$ cat src/rtl/spi_stream_pkg.sv
// Shared types and constants for the SPI byte streamer.
//   st_e            : sequencer state encoding
//   *_DEF           : default IO / vector addresses and SPCR init value
//   SPE, MSTR       : SPCR bit positions used to build the init value
package spi_stream_pkg;

   typedef enum logic [2:0] {
      IDLE,
      CFG,
      READY,
      LOAD,
      WAIT_IRQ,
      ACK,
      RD
   } st_e;

   localparam int SPE  = 6;
   localparam int MSTR = 4;

   localparam logic [5:0] SPCR_ADDR_DEF = 6'h2C;
   localparam logic [5:0] SPDR_ADDR_DEF = 6'h2E;
   localparam logic [5:0] IRQ_ADDR_DEF  = 6'h11;
   localparam logic [7:0] SPCR_INIT_DEF = 8'((1 << SPE) | (1 << MSTR));

endpackage

$ cat src/rtl/spi_stream_fifo.sv
// Synchronous FIFO used for the TX and RX byte queues.
//   clk, rst        : clock, synchronous active-high flush
//   i_push, i_din   : write strobe and data (ignored while full)
//   i_pop           : read strobe (ignored while empty)
//   o_dout          : head entry, valid while !o_empty
//   o_full, o_empty : occupancy flags
module spi_stream_fifo #(
   parameter int WIDTH = 8,
   parameter int DEPTH = 4
) (
   input  logic             clk,
   input  logic             rst,
   input  logic             i_push,
   input  logic [WIDTH-1:0] i_din,
   input  logic             i_pop,
   output logic [WIDTH-1:0] o_dout,
   output logic             o_full,
   output logic             o_empty
);

   localparam int AW = $clog2(DEPTH);

   // Pointers carry one extra MSB so full and empty are distinguishable.
   logic [AW:0]      r_wr_ptr;
   logic [AW:0]      r_rd_ptr;
   logic [WIDTH-1:0] r_mem [DEPTH];

   logic w_push;
   logic w_pop;

   assign o_empty = (r_wr_ptr == r_rd_ptr);
   assign o_full  = (r_wr_ptr[AW] != r_rd_ptr[AW]) &&
                    (r_wr_ptr[AW-1:0] == r_rd_ptr[AW-1:0]);
   assign w_push  = i_push & ~o_full;
   assign w_pop   = i_pop & ~o_empty;
   assign o_dout  = r_mem[r_rd_ptr[AW-1:0]];

   always_ff @(posedge clk) begin
      if (rst) begin
         r_wr_ptr <= '0;
         r_rd_ptr <= '0;
      end else begin
         if (w_push) r_wr_ptr <= r_wr_ptr + (AW+1)'(1);
         if (w_pop)  r_rd_ptr <= r_rd_ptr + (AW+1)'(1);
      end
   end

   always_ff @(posedge clk) begin
      if (w_push) r_mem[r_wr_ptr[AW-1:0]] <= i_din;
   end

endmodule

$ cat src/rtl/spi_byte_streamer.sv
// Bus-master sequencer driving the SPI_0 IO register interface from a byte
// stream: configures SPCR on an en rise, then per byte writes SPDR, waits for
// SpiIRQ, acknowledges it and reads SPDR back into the RX stream.
//   cp2, ireset                : clock, synchronous active-high reset
//   en                         : level enable (rise triggers SPCR write)
//   tx_data/tx_valid/tx_ready  : input byte stream
//   rx_data/rx_valid/rx_ready  : received byte stream
//   io_addr/iowe/iore/io_wdata : SPI IO register bus, io_rdata read data
//   spi_irq/irqack/irqack_addr : SPI interrupt and acknowledge
//   busy, err, byte_count      : status
//
// state    | meaning
// ---------+-----------------------------------------------------------
// IDLE     | disabled, waiting for an en rise
// CFG      | one-cycle SPCR write
// READY    | configured; starts a byte when TX has data and RX has room
// LOAD     | one-cycle SPDR write of the popped byte
// WAIT_IRQ | shift in progress, timeout counter running
// ACK      | two-cycle irqack pulse
// RD       | one-cycle SPDR read, result pushed to RX
module spi_byte_streamer
   import spi_stream_pkg::*;
#(
   parameter logic [5:0] SPCR_ADDR  = SPCR_ADDR_DEF,
   parameter logic [5:0] SPDR_ADDR  = SPDR_ADDR_DEF,
   parameter logic [5:0] IRQ_ADDR   = IRQ_ADDR_DEF,
   parameter logic [7:0] SPCR_INIT  = SPCR_INIT_DEF,
   parameter int         FIFO_DEPTH = 4,
   parameter int         TIMEOUT    = 1024
) (
   input  logic        cp2,
   input  logic        ireset,
   input  logic        en,
   input  logic [7:0]  tx_data,
   input  logic        tx_valid,
   output logic        tx_ready,
   output logic [7:0]  rx_data,
   output logic        rx_valid,
   input  logic        rx_ready,
   output logic [5:0]  io_addr,
   output logic        iowe,
   output logic        iore,
   output logic [7:0]  io_wdata,
   input  logic [7:0]  io_rdata,
   input  logic        spi_irq,
   output logic        irqack,
   output logic [5:0]  irqack_addr,
   output logic        busy,
   output logic        err,
   output logic [15:0] byte_count
);

   localparam int             TW       = $clog2(TIMEOUT);
   localparam logic [TW-1:0]  TMO_LAST = TW'(TIMEOUT - 1);

   st_e            r_state;
   logic           r_en_q;
   logic [TW-1:0]  r_tmo;
   logic           r_ack_second;
   logic [7:0]     r_tx_byte;
   logic           r_err;
   logic [15:0]    r_byte_count;

   st_e            w_next;
   logic           w_tx_pop;
   logic           w_rx_push;
   logic [7:0]     w_tx_dout;
   logic           w_tx_full;
   logic           w_tx_empty;
   logic           w_rx_full;
   logic           w_rx_empty;
   logic           w_en_rise;
   logic           w_tmo_done;

   assign w_en_rise  = en & ~r_en_q;
   assign w_tmo_done = (r_tmo == TMO_LAST);

   // Held low while ireset is asserted so nothing is accepted into a FIFO
   // that is being flushed on the same edge.
   assign tx_ready   = ~w_tx_full & ~ireset;
   assign rx_valid   = ~w_rx_empty;
   assign busy       = (r_state != IDLE) && (r_state != READY);
   assign err        = r_err;
   assign byte_count = r_byte_count;

   spi_stream_fifo #(.WIDTH(8), .DEPTH(FIFO_DEPTH)) u_tx_fifo (
      .clk     (cp2),
      .rst     (ireset),
      .i_push  (tx_valid & tx_ready),
      .i_din   (tx_data),
      .i_pop   (w_tx_pop),
      .o_dout  (w_tx_dout),
      .o_full  (w_tx_full),
      .o_empty (w_tx_empty)
   );

   spi_stream_fifo #(.WIDTH(8), .DEPTH(FIFO_DEPTH)) u_rx_fifo (
      .clk     (cp2),
      .rst     (ireset),
      .i_push  (w_rx_push),
      .i_din   (io_rdata),
      .i_pop   (rx_valid & rx_ready),
      .o_dout  (rx_data),
      .o_full  (w_rx_full),
      .o_empty (w_rx_empty)
   );

   always_comb begin
      w_next      = r_state;
      w_tx_pop    = 1'b0;
      w_rx_push   = 1'b0;
      iowe        = 1'b0;
      iore        = 1'b0;
      irqack      = 1'b0;
      io_addr     = '0;
      io_wdata    = '0;
      irqack_addr = '0;
      case (r_state)
         IDLE: begin
            if (w_en_rise) w_next = CFG;
         end
         CFG: begin
            iowe     = 1'b1;
            io_addr  = SPCR_ADDR;
            io_wdata = SPCR_INIT;
            w_next   = READY;
         end
         READY: begin
            // Requiring an RX slot before starting means RD can never overrun.
            if (!en) begin
               w_next = IDLE;
            end else if (!w_tx_empty && !w_rx_full) begin
               w_tx_pop = 1'b1;
               w_next   = LOAD;
            end
         end
         LOAD: begin
            iowe     = 1'b1;
            io_addr  = SPDR_ADDR;
            io_wdata = r_tx_byte;
            w_next   = WAIT_IRQ;
         end
         WAIT_IRQ: begin
            if (spi_irq)         w_next = ACK;
            else if (w_tmo_done) w_next = IDLE;
         end
         ACK: begin
            irqack      = 1'b1;
            irqack_addr = IRQ_ADDR;
            if (r_ack_second) w_next = RD;
         end
         RD: begin
            iore      = 1'b1;
            io_addr   = SPDR_ADDR;
            w_rx_push = 1'b1;
            w_next    = READY;
         end
         default: w_next = IDLE;
      endcase
   end

   always_ff @(posedge cp2) begin
      if (ireset) begin
         r_state      <= IDLE;
         r_en_q       <= 1'b0;
         r_tmo        <= '0;
         r_ack_second <= 1'b0;
         r_tx_byte    <= '0;
         r_err        <= 1'b0;
         r_byte_count <= '0;
      end else begin
         r_state      <= w_next;
         r_en_q       <= en;
         r_ack_second <= (r_state == ACK) && !r_ack_second;
         if (w_tx_pop) r_tx_byte <= w_tx_dout;
         if (r_state == LOAD)          r_tmo <= '0;
         else if (r_state == WAIT_IRQ) r_tmo <= r_tmo + TW'(1);
         if ((r_state == WAIT_IRQ) && !spi_irq && w_tmo_done) r_err <= 1'b1;
         if (w_rx_push) r_byte_count <= r_byte_count + 16'd1;
      end
   end

endmodule

$ cat config.mk
export PLATFORM = ihp-sg13g2
export DESIGN_NAME = spi_byte_streamer
export DESIGN_NICKNAME = d
export VERILOG_FILES = /design/src/rtl/spi_stream_pkg.sv /design/src/rtl/spi_stream_fifo.sv /design/src/rtl/spi_byte_streamer.sv
export SDC_FILE = /design/constraint.sdc
export NUM_CORES = 1
export LEC_CHECK = 0
export BUFFER_PORTS_ARGS = -buffer_cell sg13g2_buf_2
export CAP_MARGIN = 20
export CORE_UTILIZATION = 49
export CTS_CLUSTER_DIAMETER = 80
export DETAILED_ROUTE_END_ITERATION = 10
export GPL_TIMING_DRIVEN = 0
export MAX_ROUTING_LAYER = Metal4
export PLACE_DENSITY = 0.7
export SLEW_MARGIN = 25
export SYNTH_ARGS = -nofsm -noshare
export SYNTH_HDL_FRONTEND = slang
export SYNTH_SLANG_ARGS = --single-unit
export TNS_END_PERCENT = 30
$ cat constraint.sdc
create_clock -name cp2 -period 1.65 [get_ports cp2]
set_clock_uncertainty 0.15 [all_clocks]
set_input_delay 0.0825 -clock cp2 [delete_from_list [all_inputs] [get_ports cp2]]
set_output_delay 0.0825 -clock cp2 [all_outputs]
set_load 0.02 [all_outputs]
==> results by group, run 1 <==
Outcome
  – Status: finished with violations
  – Failing checks: fanout limit

Detailed routing
  – DRT iter0 DRCs: 181
  – Via count: 4,271
  – Drt drc: 0
  – Final ANT Viol Nets: 0
  – DRT Wirelength: 19,200 um
  – Routed len/inst: 24.1 um
  – Vias per Instance: 5.37
  – TritonRoute pass-1 iters: 6

GRT
  – Vias in the first global route: 4,614
  – Metal4 Resource Use GR: 0.0933%
  – Total global routing overflow: 0
  – Gr usage total: 10.9%
  – Metal2 GRT Util: 20.8%
  – Largest net degree at the start of global routing: 17
  – Global routing's busiest layer: Metal2
  – Initial antenna violation count: 0
  – First-pass GRT wire length: 30,400 um
  – Metal3 Use GR: 11.7%

Power and ir drop
  – Leak: 576 nW
  – IR drop worst, VDD: 18,200 uV
  – Pwr dens: 621 nW/um^2

Clock tree
  – TritonCTS clock tree: done
  – Htree depth: 5
  – Reg clk slew, reported paths: 0.02 ns
  – Worst-Skew Late Latency: 0.37 ns
  – Clock Root Buffer: buf_8
  – Clk sink count: 118
  – TritonCTS Buffers: 49
  – Max Buffers Root-to-Sink: 3

Die
  – Chip Height: 184 um
  – Core ar.: 21,900 sq um
  – Num rows: 39
  – IO Count: 73
  – Starting Density: 49.7%
  – Die Width: 184 um
  – Tapcell Cnt: 0
  – Total die area: 33,800 sq um

Finish
  – Antenna fix cells: 0
  – Share of layout cells above drive strength 1: 19.7%
  – Final #Nets: 809
  – Area Growth Syn to Fin: 32.7%
  – Final Non-Filler Cells: 795

Synth
  – Yosys synthesis warning count: 1
  – Synth top area cells: dfrbpq_1 53%, mux2_1 14%, mux4_1 5.6%
  – Cell Area, Synth: 10,900 sq um
  – Biggest area consumer among synthesized cells: dfrbpq_1
  – Library cells used by synthesis: 36
  – Post-Syn Area per Cell: 21.3 sq um
  – Flip-flop and latch count after synthesis: 118
  – Synth cell count leaders: 118 x dfrbpq_1, 82 x mux2_1, 37 x nor2_1, 22 x inv_1
  – Synthesized netlist cell count: 509
  – Yosys top cell area share: 53.2%
  – Seq/Total Area, Yosys: 53.2%
  – Synth Flop Type: dfrbpq_1
  – Most frequent cell after synthesis: dfrbpq_1

Critical path
  – Worst setup SP type: flop
  – CP peak stage delay: 0.20 ns
  – Worst path cell trace: buf_8 > buf_2 > nand2b_2 > inv_1 > and2_2 > and2_1 > buf_2
  – Crit Path Category: reg2out
  – Slowest cell on the critical path: dfrbpq_1
  – Worst EP required: 1.42 ns
  – Peak fanout along the critical path: 8
  – Crit path DAT: 1.31 ns
  – Crit. End Element: primary output
  – Delay-heaviest family, CP: simple AND/OR/NAND/NOR gates
  – Cell mode on critical path: buf_2
  – Worst path buffer plus inverter count: 4

STA
  – Worst Tran Pin Value: 0.419 ns
  – Tcrit/Tclk final: 93.7%
  – WHS: 0.0276 ns
  – Final setup fails: 0
  – RSZ-0062 raised after global routing: yes
  – Slew HR: 83.3%
  – Final hold violations: 0
  – F_max: 0.647 GHz
  – Post-route minimum period: 1.55 ns
  – Max-fanout violation count: 1
  – Min setup slack post-route: 0.104 ns
  – Slew Limit Fails: 0

Run
  – Max_cap viols: 0

Placed design
  – Dpl cells: 713
  – GP Congestion: 0.572
  – Post-DP HPWL: 13,900 um
  – IO buf count: 65
  – Placement Setup Slack: -0.0184 ns

Min path
  – Min-Delay Path Class: in2reg
per-stage QoR:
stage	utilization, %	setup TNS (ns)	total power [mW]	instance area, sq um
global placement	56.4	0	4.87	12300
global route	66.0	-0.000987	9.21	14400
finish	66.0	0	8.95	14400
CTS	65.9	0	8.98	14400
detailed placement	57.0	-0.104	4.90	12500
floorplan	-	0	4.71	11800
final cells by class:
class	instances	area [sq um]
plain buffers	46	615
flip-flops and latches	118	5780
multi-input cells	319	4340
inverters	23	127
fillers	1035	7440
clock buffers	49	1500
tie cells	124	900
repair buffers	106	1100
clock inverters	10	54.4
per-layer routing:
| layer | part of all wire [%] | wire length (um) |
|---|---|---|
| Metal2 | 58 | 11200 |
| Metal3 | 40 | 7660 |
| Metal4 | 1.8 | 339 |
| Metal5 | 0 | 0 |
worst min-delay path: cells and delay by family:
| family | cells | cell delay [ns] |
|---|---|---|
| buffers and inverters | 3 | 0.35 |
| AOI/OAI and AO/OA | 1 | 0.07 |
cells by family (layout without fill, tap and decap cells):
family / Yosys count / after routing / share of synthesized area [%]
simple gates: 158 / 158 / 13.8
xor+xnor: 24 / 24 / 3.21
flops: 118 / 118 / 53.2
buf+inv: 70 / 234 / 6.90
compound gates: 39 / 39 / 3.41
other cells: 2 / 124 / 0.134
mux: 98 / 98 / 19.3
layout by cell type, fill, tap and decap left out, drive strengths merged, types with 6 or more instances in the layout:
master       Yosys  layout
buf             47     178
dfrbpq         118     118
tiehi            1     118
mux2            82      82
nor2            37      37
inv             23      33
dlygate4sd3      0      23
a21oi           19      19
nand3           17      17
mux4            16      16
nor2b           16      16
o21ai           16      16
and2            16      16
xnor2           15      15
nor4            12      12
nand4           11      11
nand2           11      11
xor2             9       9
or3              8       8
nor3             7       7
nand3b           6       6
and3             6       6
tielo            1       6
worst paths after layout:
check | from | cells past startpoint | to | slack [ns]
worst max-delay path | r_state[2]$_SDFFE_PP0P_ | 7 | io_wdata[2] | 0.10
worst min-delay path | ireset | 4 | u_tx_fifo.r_wr_ptr[2]$_SDFFE_PP0P_ | 0.03
worst max register to register | u_rx_fifo.r_wr_ptr[1]$_SDFFE_PP0P_ | 8 | r_tx_byte[6]$_SDFFE_PP0P_ | 0.13
worst min register to register | err$_SDFFE_PP0P_ | 2 | err$_SDFFE_PP0P_ | 0.13
sequential cells by signal, indices dropped and copies added (netlist names), named ones only:
name	cells
r_tx_byte	8
u_tx_fifo.r_mem	32
r_tmo	10
u_rx_fifo.r_mem	32
byte_count	16
r_en_q	1
err	1
r_ack_second	1
u_rx_fifo.r_wr_ptr	3
u_rx_fifo.r_rd_ptr	3
u_tx_fifo.r_wr_ptr	3
r_state	3
u_tx_fifo.r_rd_ptr	3
timing repair:
item / CTS / global route
setup endpoints to repair: 16 / 13
setup buffers: 1 / 0
hold buffers: 23 / 0
endpoints found under the hold margin: 84 / 0
resized for setup: 4 / 5
power by group:
group          switching, mW  internal [mW]
clock network           1.14           2.89
logic                  0.284          0.350
registers             0.0869           4.20
Note: power is estimated with default switching activity, not from simulation.
==> run 2, diff against run 1 <==
--- a/config.mk
+++ b/config.mk
@@ -6,4 +6,5 @@
 export NUM_CORES = 1
 export LEC_CHECK = 0
+export ABC_AREA = 1
 export BUFFER_PORTS_ARGS = -buffer_cell sg13g2_buf_2
 export CAP_MARGIN = 20
@@ -13,5 +14,5 @@
 export GPL_TIMING_DRIVEN = 0
 export MAX_ROUTING_LAYER = Metal4
-export PLACE_DENSITY = 0.7
+export PLACE_DENSITY = 0.71
 export SLEW_MARGIN = 25
 export SYNTH_ARGS = -nofsm -noshare
==> constraint.sdc (replaced) <==
create_clock -name cp2 -period 1.65 [get_ports cp2]
set_clock_uncertainty 0.15 [all_clocks]
set_input_delay 0.2475 -clock cp2 [delete_from_list [all_inputs] [get_ports cp2]]
set_output_delay 0.2475 -clock cp2 [all_outputs]
set_load 0.02 [all_outputs]
==> run 2 against run 1 <==
Against the previous run:
- the run still ends with fanout limit unresolved
- count of clock-buffer cells in the layout did not move
- worst setup slack lost 0.093 ns
- routed wire length up 7.4%
- die area shrank 7.0%
- combinational power increased by 46%
- non-clock buffer count rose by 22
- synthesized cell count rose by 23%
- sequential power hardly changed
- global-route usage up 1.3 points
- sequential cell count unchanged
- via count rose by 16%
- largest power group unchanged
- highest routed layer unchanged
==> results by group, run 2 <==
STA
  – Worst Tran Pin Value: 0.299 ns (-0.120 ns)
  – Min setup slack post-route: 0.0115 ns (-0.0929 ns)
  – Final hold violations: 0 (unchanged)
  – Tcrit/Tclk final: 99.3% (+5.6 points)
  – RSZ-0062 raised after global routing: yes
  – F_max: 0.610 GHz (-5.7%)
  – WHS: 0.0519 ns (+0.0243 ns)
  – Final setup fails: 0 (unchanged)
  – Post-route minimum period: 1.64 ns (+0.0929 ns)
  – Max-fanout violation count: 1 (unchanged)
  – Slew HR: 88.1% (+4.8 points)
  – Slew Limit Fails: 0 (unchanged)

GRT
  – Largest net degree at the start of global routing: 17 (unchanged)
  – Gr usage total: 12.3% (+1.3 points)
  – Total global routing overflow: 0 (unchanged)
  – Vias in the first global route: 5,053 (+9.5%)
  – First-pass GRT wire length: 32,100 um (+5.5%)
  – Initial antenna violation count: 0 (unchanged)

Critical path
  – R2r endpoint: byte_count[13]$_SDFFE_PP0P_
  – Crit. End Element: flop
  – Reg2reg start: r_state[1]$_SDFFE_PP0P_
  – Worst path cell trace: nand3_1 > buf_4 > nor2_2 > nand4_1 > nor3_2 > nand4_1 > buf_4 > buf_8 > nor2_2 > and2_2 > nor2_2 > nor3_2
  – FF-to-FF setup slack: 0.01 ns (-0.12 ns)
  – Cell mode on critical path: nor2_2
  – Worst r2r path cells: 12 (+4)
  – Slowest cell on the critical path: dfrbpq_2
  – Worst setup SP type: flop
  – Crit path DAT: 1.72 ns (+0.41 ns)
  – Peak fanout along the critical path: 4 (-4)
  – Crit Path Category: reg2reg
  – Worst EP required: 1.73 ns (+0.31 ns)
  – CP Launch Point: r_state[1]$_SDFFE_PP0P_
  – CP peak stage delay: 0.20 ns (about the same)

Synth
  – Yosys top cell area share: 58.2% (+5.0 points)
  – Seq/Total Area, Yosys: 58.2% (+5.0 points)
  – Cell Area, Synth: 9940 sq um (-8.6%)
  – Synth Flop Type: dfrbpq_1
  – Synthesized netlist cell count: 626 (+23%)
  – Synth cell count leaders: 118 x dfrbpq_1, 101 x nand2_1, 77 x nor2_1, 71 x o21ai_1, 68 x inv_1
  – Library cells used by synthesis: 29 (-19%)
  – Synth top area cells: dfrbpq_1 58%, nand2_1 7.4%, o21ai_1 6.5%
  – Most frequent cell after synthesis: dfrbpq_1
  – Biggest area consumer among synthesized cells: dfrbpq_1
  – Post-Syn Area per Cell: 15.9 sq um (-26%)
  – Flip-flop and latch count after synthesis: 118 (unchanged)
  – Yosys synthesis warning count: 1 (unchanged)

Power and ir drop
  – Pwr dens: 665 nW/um^2 (+7.2%)
  – Sequential power share: 46.6% (-1.3 points)
  – NetSw: 1.78 mW (+18%)
  – Leak: 474 nW (-18%)
  – Internal power: 7.45 mW (+0.11%)
  – Switching Share: 19.3% (+2.4 points)
  – Combinational cell fraction of total power: 10.0% (+2.9 points)
  – IR drop worst, VDD: 9770 uV (-46%)
  – Clock share of power: 43.3% (-1.7 points)

Die
  – Core ar.: 19,900 sq um (-9.1%)
  – Tapcell Cnt: 0 (unchanged)
  – Chip Height: 177 um (-3.5%)
  – Die Width: 177 um (-3.5%)
  – Total die area: 31,500 sq um (-7.0%)
  – Num rows: 37 (-5.1%)
  – Starting Density: 50.0% (+0.31 points)
  – IO Count: 73 (unchanged)

Outcome
  – Failing checks: fanout limit
  – Status: finished with violations

Clock tree
  – TritonCTS clock tree: done
  – Max Buffers Root-to-Sink: 3 (unchanged)
  – Htree depth: 5 (unchanged)
  – Clk sink count: 118 (unchanged)
  – Worst-Skew Late Latency: 0.36 ns (about the same)
  – Clock Root Buffer: buf_8
  – Reg clk slew, reported paths: 0.02 ns (about the same)
  – TritonCTS Buffers: 49 (unchanged)

Min path
  – Hold Crit Start: tx_valid
  – Hold path cells: 5 (+1)
  – Worst hold endpoint: u_tx_fifo.r_wr_ptr[1]$_SDFFE_PP0P_
  – Min-Delay Path Class: in2reg

Finish
  – Share of layout cells above drive strength 1: 19.2% (-0.55 points)
  – Post-route cell area: 13,900 sq um (-3.8%)
  – Register Area: 5790 sq um (+0.16%)
  – Final #Nets: 957 (+18%)
  – Commonest non-fill, non-tap cells in the layout: 118 x tiehi, 113 x dfrbpq_1, 91 x nand2_1
  – Footprint of the multi-input gates: 3550 sq um (-18%)
  – Most common cell after layout, fill and taps aside: tiehi
  – Area Growth Syn to Fin: 39.6%
  – Antenna fix cells: 0 (unchanged)
  – Fillers: 946 (-8.6%)

Detailed routing
  – Drt drc: 0 (unchanged)
  – TritonRoute pass-1 iters: 4 (-2)
  – Routed len/inst: 21.8 um (-9.5%)
  – DRT Wirelength: 20,600 um (+7.4%)
  – Vias per Instance: 5.24 (-2.5%)
  – Via count: 4,938 (+16%)
  – Final ANT Viol Nets: 0 (unchanged)
  – DRT iter0 DRCs: 197 (+8.8%)

Placed design
  – Placement Setup Slack: -0.247 ns (-0.229 ns)
  – IO buf count: 66 (+1.5%)
  – Post-DP HPWL: 14,500 um (+4.0%)
  – GP Congestion: 0.622 (+8.7%)
  – Dpl cell area: 11,600 sq um (-7.1%)

Run
  – Max_cap viols: 0 (unchanged)
[run 2: changes by cell type after synthesis, moves of 10 or more]
cell     change
inv_1       +46
and2_1      -10
a21oi_1     +22
nand2_1     +90
o21ai_1     +55
nor2b_1     -11
nor3_1      +36
nor2_1      +40
mux4_1      -16
mux2_1      -82
buf_1       +17
[run 2: layout make-up]
type | count | area share (%)
Timing Repair Buffer | 141 | 10.2
Clock buffer | 49 | 10.8
Buffer | 33 | 1.83
Sequential cell | 118 | 41.7
Inverter | 69 | 2.89
Tie cell | 124 | 6.49
Multi-Input combinational cell | 399 | 25.6
Clock inverter | 10 | 0.392
[run 2: how the worst max path moves through the flow]
stage                                                 end  cells after the start
after floorplan               byte_count[15]$_SDFFE_PP0P_                     11
after global placement        byte_count[15]$_SDFFE_PP0P_                     11
after detailed placement  u_tx_fifo.r_mem[3][3]$_DFFE_PP_                      9
after CTS                     byte_count[15]$_SDFFE_PP0P_                     12
after global routing          byte_count[13]$_SDFFE_PP0P_                     13
final                         byte_count[13]$_SDFFE_PP0P_                     12
[run 2: cell families (layout without fill, tap and decap cells)]
group | count (synthesis) | in the layout | synth area share (%)
and+or+nand+nor | 264 | 264 | 21.5
DFF | 118 | 118 | 58.2
buffers and inverters | 107 | 302 | 6.85
xor gates and xnor gates | 7 | 7 | 1.02
AOI/OAI and AO/OA | 128 | 128 | 12.3
other | 2 | 124 | 0.146
[run 2: critical path, delay by kind of cell, from the launching register on]
family | cells | cell delay (ns)
buffers and inverters | 3 | 0.28
DFF | 1 | 0.20
and+or+nand+nor | 9 | 0.88
[run 2: power groups by stage]
stage,clock [mW],combinational (mW),sequential (mW)
2_1_floorplan,0,0.587,4.28
3_3_place_gp,0,0.839,4.30
3_5_place_dp,0,0.873,4.31
4_1_cts,4.03,0.915,4.29
5_1_grt,4.19,1.04,4.32
6_report,4.00,0.927,4.30
[run 2: timing repair]
action,in CTS,in global routing
endpoints found under the hold margin,66,0
hold buffers,19,0
setup buffers,10,26
endpoints found under the setup margin,56,82
gates resized for setup,26,38
pin swaps,8,13
[run 2: stage by stage]
| stage | setup TNS [ns] | cells | power (mW) | utilization, % |
|---|---|---|---|---|
| final | 0 | 943 | 9.23 | 69.8 |
| after floorplan | 0 | 748 | 4.87 | - |
| after global placement | -1.32 | 814 | 5.14 | 57.5 |
| after global routing | -1.30 | 943 | 9.55 | 69.8 |
| after CTS | -0.346 | 923 | 9.24 | 68.4 |
| after detailed placement | -4.99 | 836 | 5.19 | 58.3 |
[run 2: layer usage]
metal	wire [um]	track usage [%]	vias up
Metal3	8700	14.1	106
Metal5	0	-	-
Metal4	644	0.0575	0
Metal2	11200	22.2	2193
Metal1	-	-	2639
==> run 3, diff against run 2 <==
Settings changed: GPL_TIMING_DRIVEN 0 to unset, PLACE_DENSITY 0.71 to 0.74.
Clock period 1.65 ns to 1.47 ns, I/O delays scaled along.
==> run 3 against run 2 <==
Against the previous run:
- the flow finishes with violations (fanout limit, setup timing)
- sequential power increased by 12%
- worst setup slack got worse by 0.17 ns
- critical path depth decreased by 2
==> results by group, run 3 (same netlist as run 2, synthesis figures left out) <==
Die
  – Starting Density: 50.0% (unchanged)
  – Core ar.: 19,900 sq um (unchanged)
  – Die Width: 177 um (unchanged)
  – Num rows: 37 (unchanged)
  – Chip Height: 177 um (unchanged)
  – Total die area: 31,500 sq um (unchanged)
  – Tapcell Cnt: 0 (unchanged)
  – IO Count: 73 (unchanged)

Detailed routing
  – TritonRoute pass-1 iters: 5 (+1)
  – DRT Wirelength: 20,700 um (+0.67%)
  – Drt drc: 0 (unchanged)
  – DRT iter0 DRCs: 261 (+32%)
  – Final ANT Viol Nets: 0 (unchanged)
  – Via count: 5,055 (+2.4%)
  – Routed len/inst: 21.7 um (-0.60%)
  – Vias per Instance: 5.29 (+1.1%)

Critical path
  – Worst EP required: 1.10 ns (-0.63 ns)
  – Peak fanout along the critical path: 6 (+2)
  – Crit. End Element: primary output
  – Crit Path Category: reg2out
  – Crit path DAT: 1.26 ns (-0.46 ns)
  – Reg2reg start: r_state[0]$_SDFFE_PP0P_
  – Worst setup SP type: flop
  – CP Launch Point: r_state[0]$_SDFFE_PP0P_

Outcome
  – Status: finished with violations
  – Failing checks: fanout limit, setup timing

Clock tree
  – Reg clk slew, reported paths: 0.02 ns (about the same)
  – Clk sink count: 118 (unchanged)
  – Worst-Skew Late Latency: 0.36 ns (about the same)
  – Htree depth: 5 (unchanged)
  – Clock Root Buffer: buf_8
  – TritonCTS clock tree: done
  – Max Buffers Root-to-Sink: 3 (unchanged)
  – TritonCTS Buffers: 49 (unchanged)

STA
  – Final hold violations: 0 (unchanged)
  – Max-fanout violation count: 1 (unchanged)
  – RSZ-0062 raised after global routing: yes
  – WHS: 0.0291 ns (-0.0228 ns)
  – F_max: 0.615 GHz
  – Final setup fails: 17 (+17)
  – Slew Limit Fails: 0 (unchanged)
  – Min setup slack post-route: -0.156 ns (-0.168 ns)
  – Slew HR: 90.9% (+2.8 points)
  – Post-route minimum period: 1.63 ns
  – Tcrit/Tclk final: 111%
  – Worst Tran Pin Value: 0.228 ns (-0.0714 ns)

Finish
  – Final #Nets: 969 (+1.3%)
  – Fillers: 893 (-5.6%)
  – Most common cell after layout, fill and taps aside: tiehi
  – Area Growth Syn to Fin: 43.2%
  – Antenna fix cells: 0 (unchanged)
  – Share of layout cells above drive strength 1: 22.8% (+3.6 points)
  – Commonest non-fill, non-tap cells in the layout: 118 x tiehi, 114 x dfrbpq_1, 85 x nand2_1

Power and ir drop
  – IR drop worst, VDD: 9140 uV (-6.5%)
  – Tot Pwr: 10.5 mW (+14%)
  – Leak: 467 nW (-1.4%)
  – Pwr dens: 740 nW/um^2 (+11%)

GRT
  – Initial antenna violation count: 0 (unchanged)
  – First-pass GRT wire length: 32,500 um (+1.2%)
  – Vias in the first global route: 5,173 (+2.4%)
  – Total global routing overflow: 0 (unchanged)
  – Largest net degree at the start of global routing: 17 (unchanged)
  – Gr usage total: 12.4% (+0.074 points)

Placed design
  – GP Congestion: 0.675 (+8.5%)
  – Post-DP HPWL: 14,300 um (-1.3%)
  – IO buf count: 66 (unchanged)
  – Placement Setup Slack: -0.106 ns (+0.141 ns)

Run
  – Max_cap viols: 0 (unchanged)

Min path
  – Min-Delay Path Class: in2reg
  – Hold Crit Start: tx_valid
run 3: changes by cell type in the layout (fill, tap and decap cells not counted), sizes merged:
| cell | delta |
|---|---|
| buf | +12 |
run 3: area by class of cell:
type	instances	area (sq um)	share of cell area [%]
clock buffers	49	1500	10.6
inverters	69	417	2.93
clock inverters	10	54.4	0.383
repair buffers	186	1930	13.6
tie cells	124	900	6.32
flip-flops and latches	118	5790	40.7
multi-input cells	399	3640	25.6
run 3: worst max-delay path, cell delays in order, from the launching register on:
cell and delay [ns]:
dfrbpq_2 0.20, inv_4 0.03, buf_1 0.08, buf_8 0.08
nor2_2 0.08, inv_2 0.06, nor2_2 0.08, inv_4 0.06
buf_1 0.08, nor2_2 0.07, buf_8 0.09
run 3: power by group:
group / switching, mW / internal [mW] / total (mW)
combinational: 0.689 / 0.516 / 1.20
sequential: 0.125 / 4.70 / 4.83
clock: 1.26 / 3.24 / 4.50
total: 2.07 / 8.46 / 10.5
run 3: repair_timing:
item / in CTS / in global routing
setup buffers: 16 / 24
hold buffers: 19 / 0
pin swaps: 7 / 9
endpoints found under the setup margin: 55 / 114
gates resized for setup: 47 / 60
endpoints found under the hold margin: 67 / 0
cloned: 0 / 0
run 3: per-layer routing:
metal / global-route usage [%] / routed length, um
Metal5: - / 0
Metal2: 23.0 / 11600
Metal4: 0.144 / 640
Metal3: 13.5 / 8510
run 3: path summary, 6_finish.rpt:
check | cells past startpoint | slack [ns] | endpoint
worst min-delay path | 5 | 0.03 | u_tx_fifo.r_wr_ptr[0]$_SDFFE_PP0P_
worst max register to register | 11 | -0.13 | byte_count[14]$_SDFFE_PP0P_
worst max-delay path | 10 | -0.16 | io_wdata[3]
worst min register to register | 2 | 0.14 | u_tx_fifo.r_mem[0][2]$_DFFE_PP_
run 3: through the flow:
step / setup TNS (ns) / utilization (%) / std cells / instance area [sq um]
3_3_place_gp: -0.0328 / 58.6 / 845 / 11700
2_1_floorplan: -0.397 / - / 748 / 10800
4_1_cts: -0.597 / 69.4 / 939 / 13800
6_report: -1.53 / 71.6 / 955 / 14200
3_5_place_dp: -0.651 / 58.6 / 845 / 11700
5_1_grt: -3.85 / 71.6 / 955 / 14200
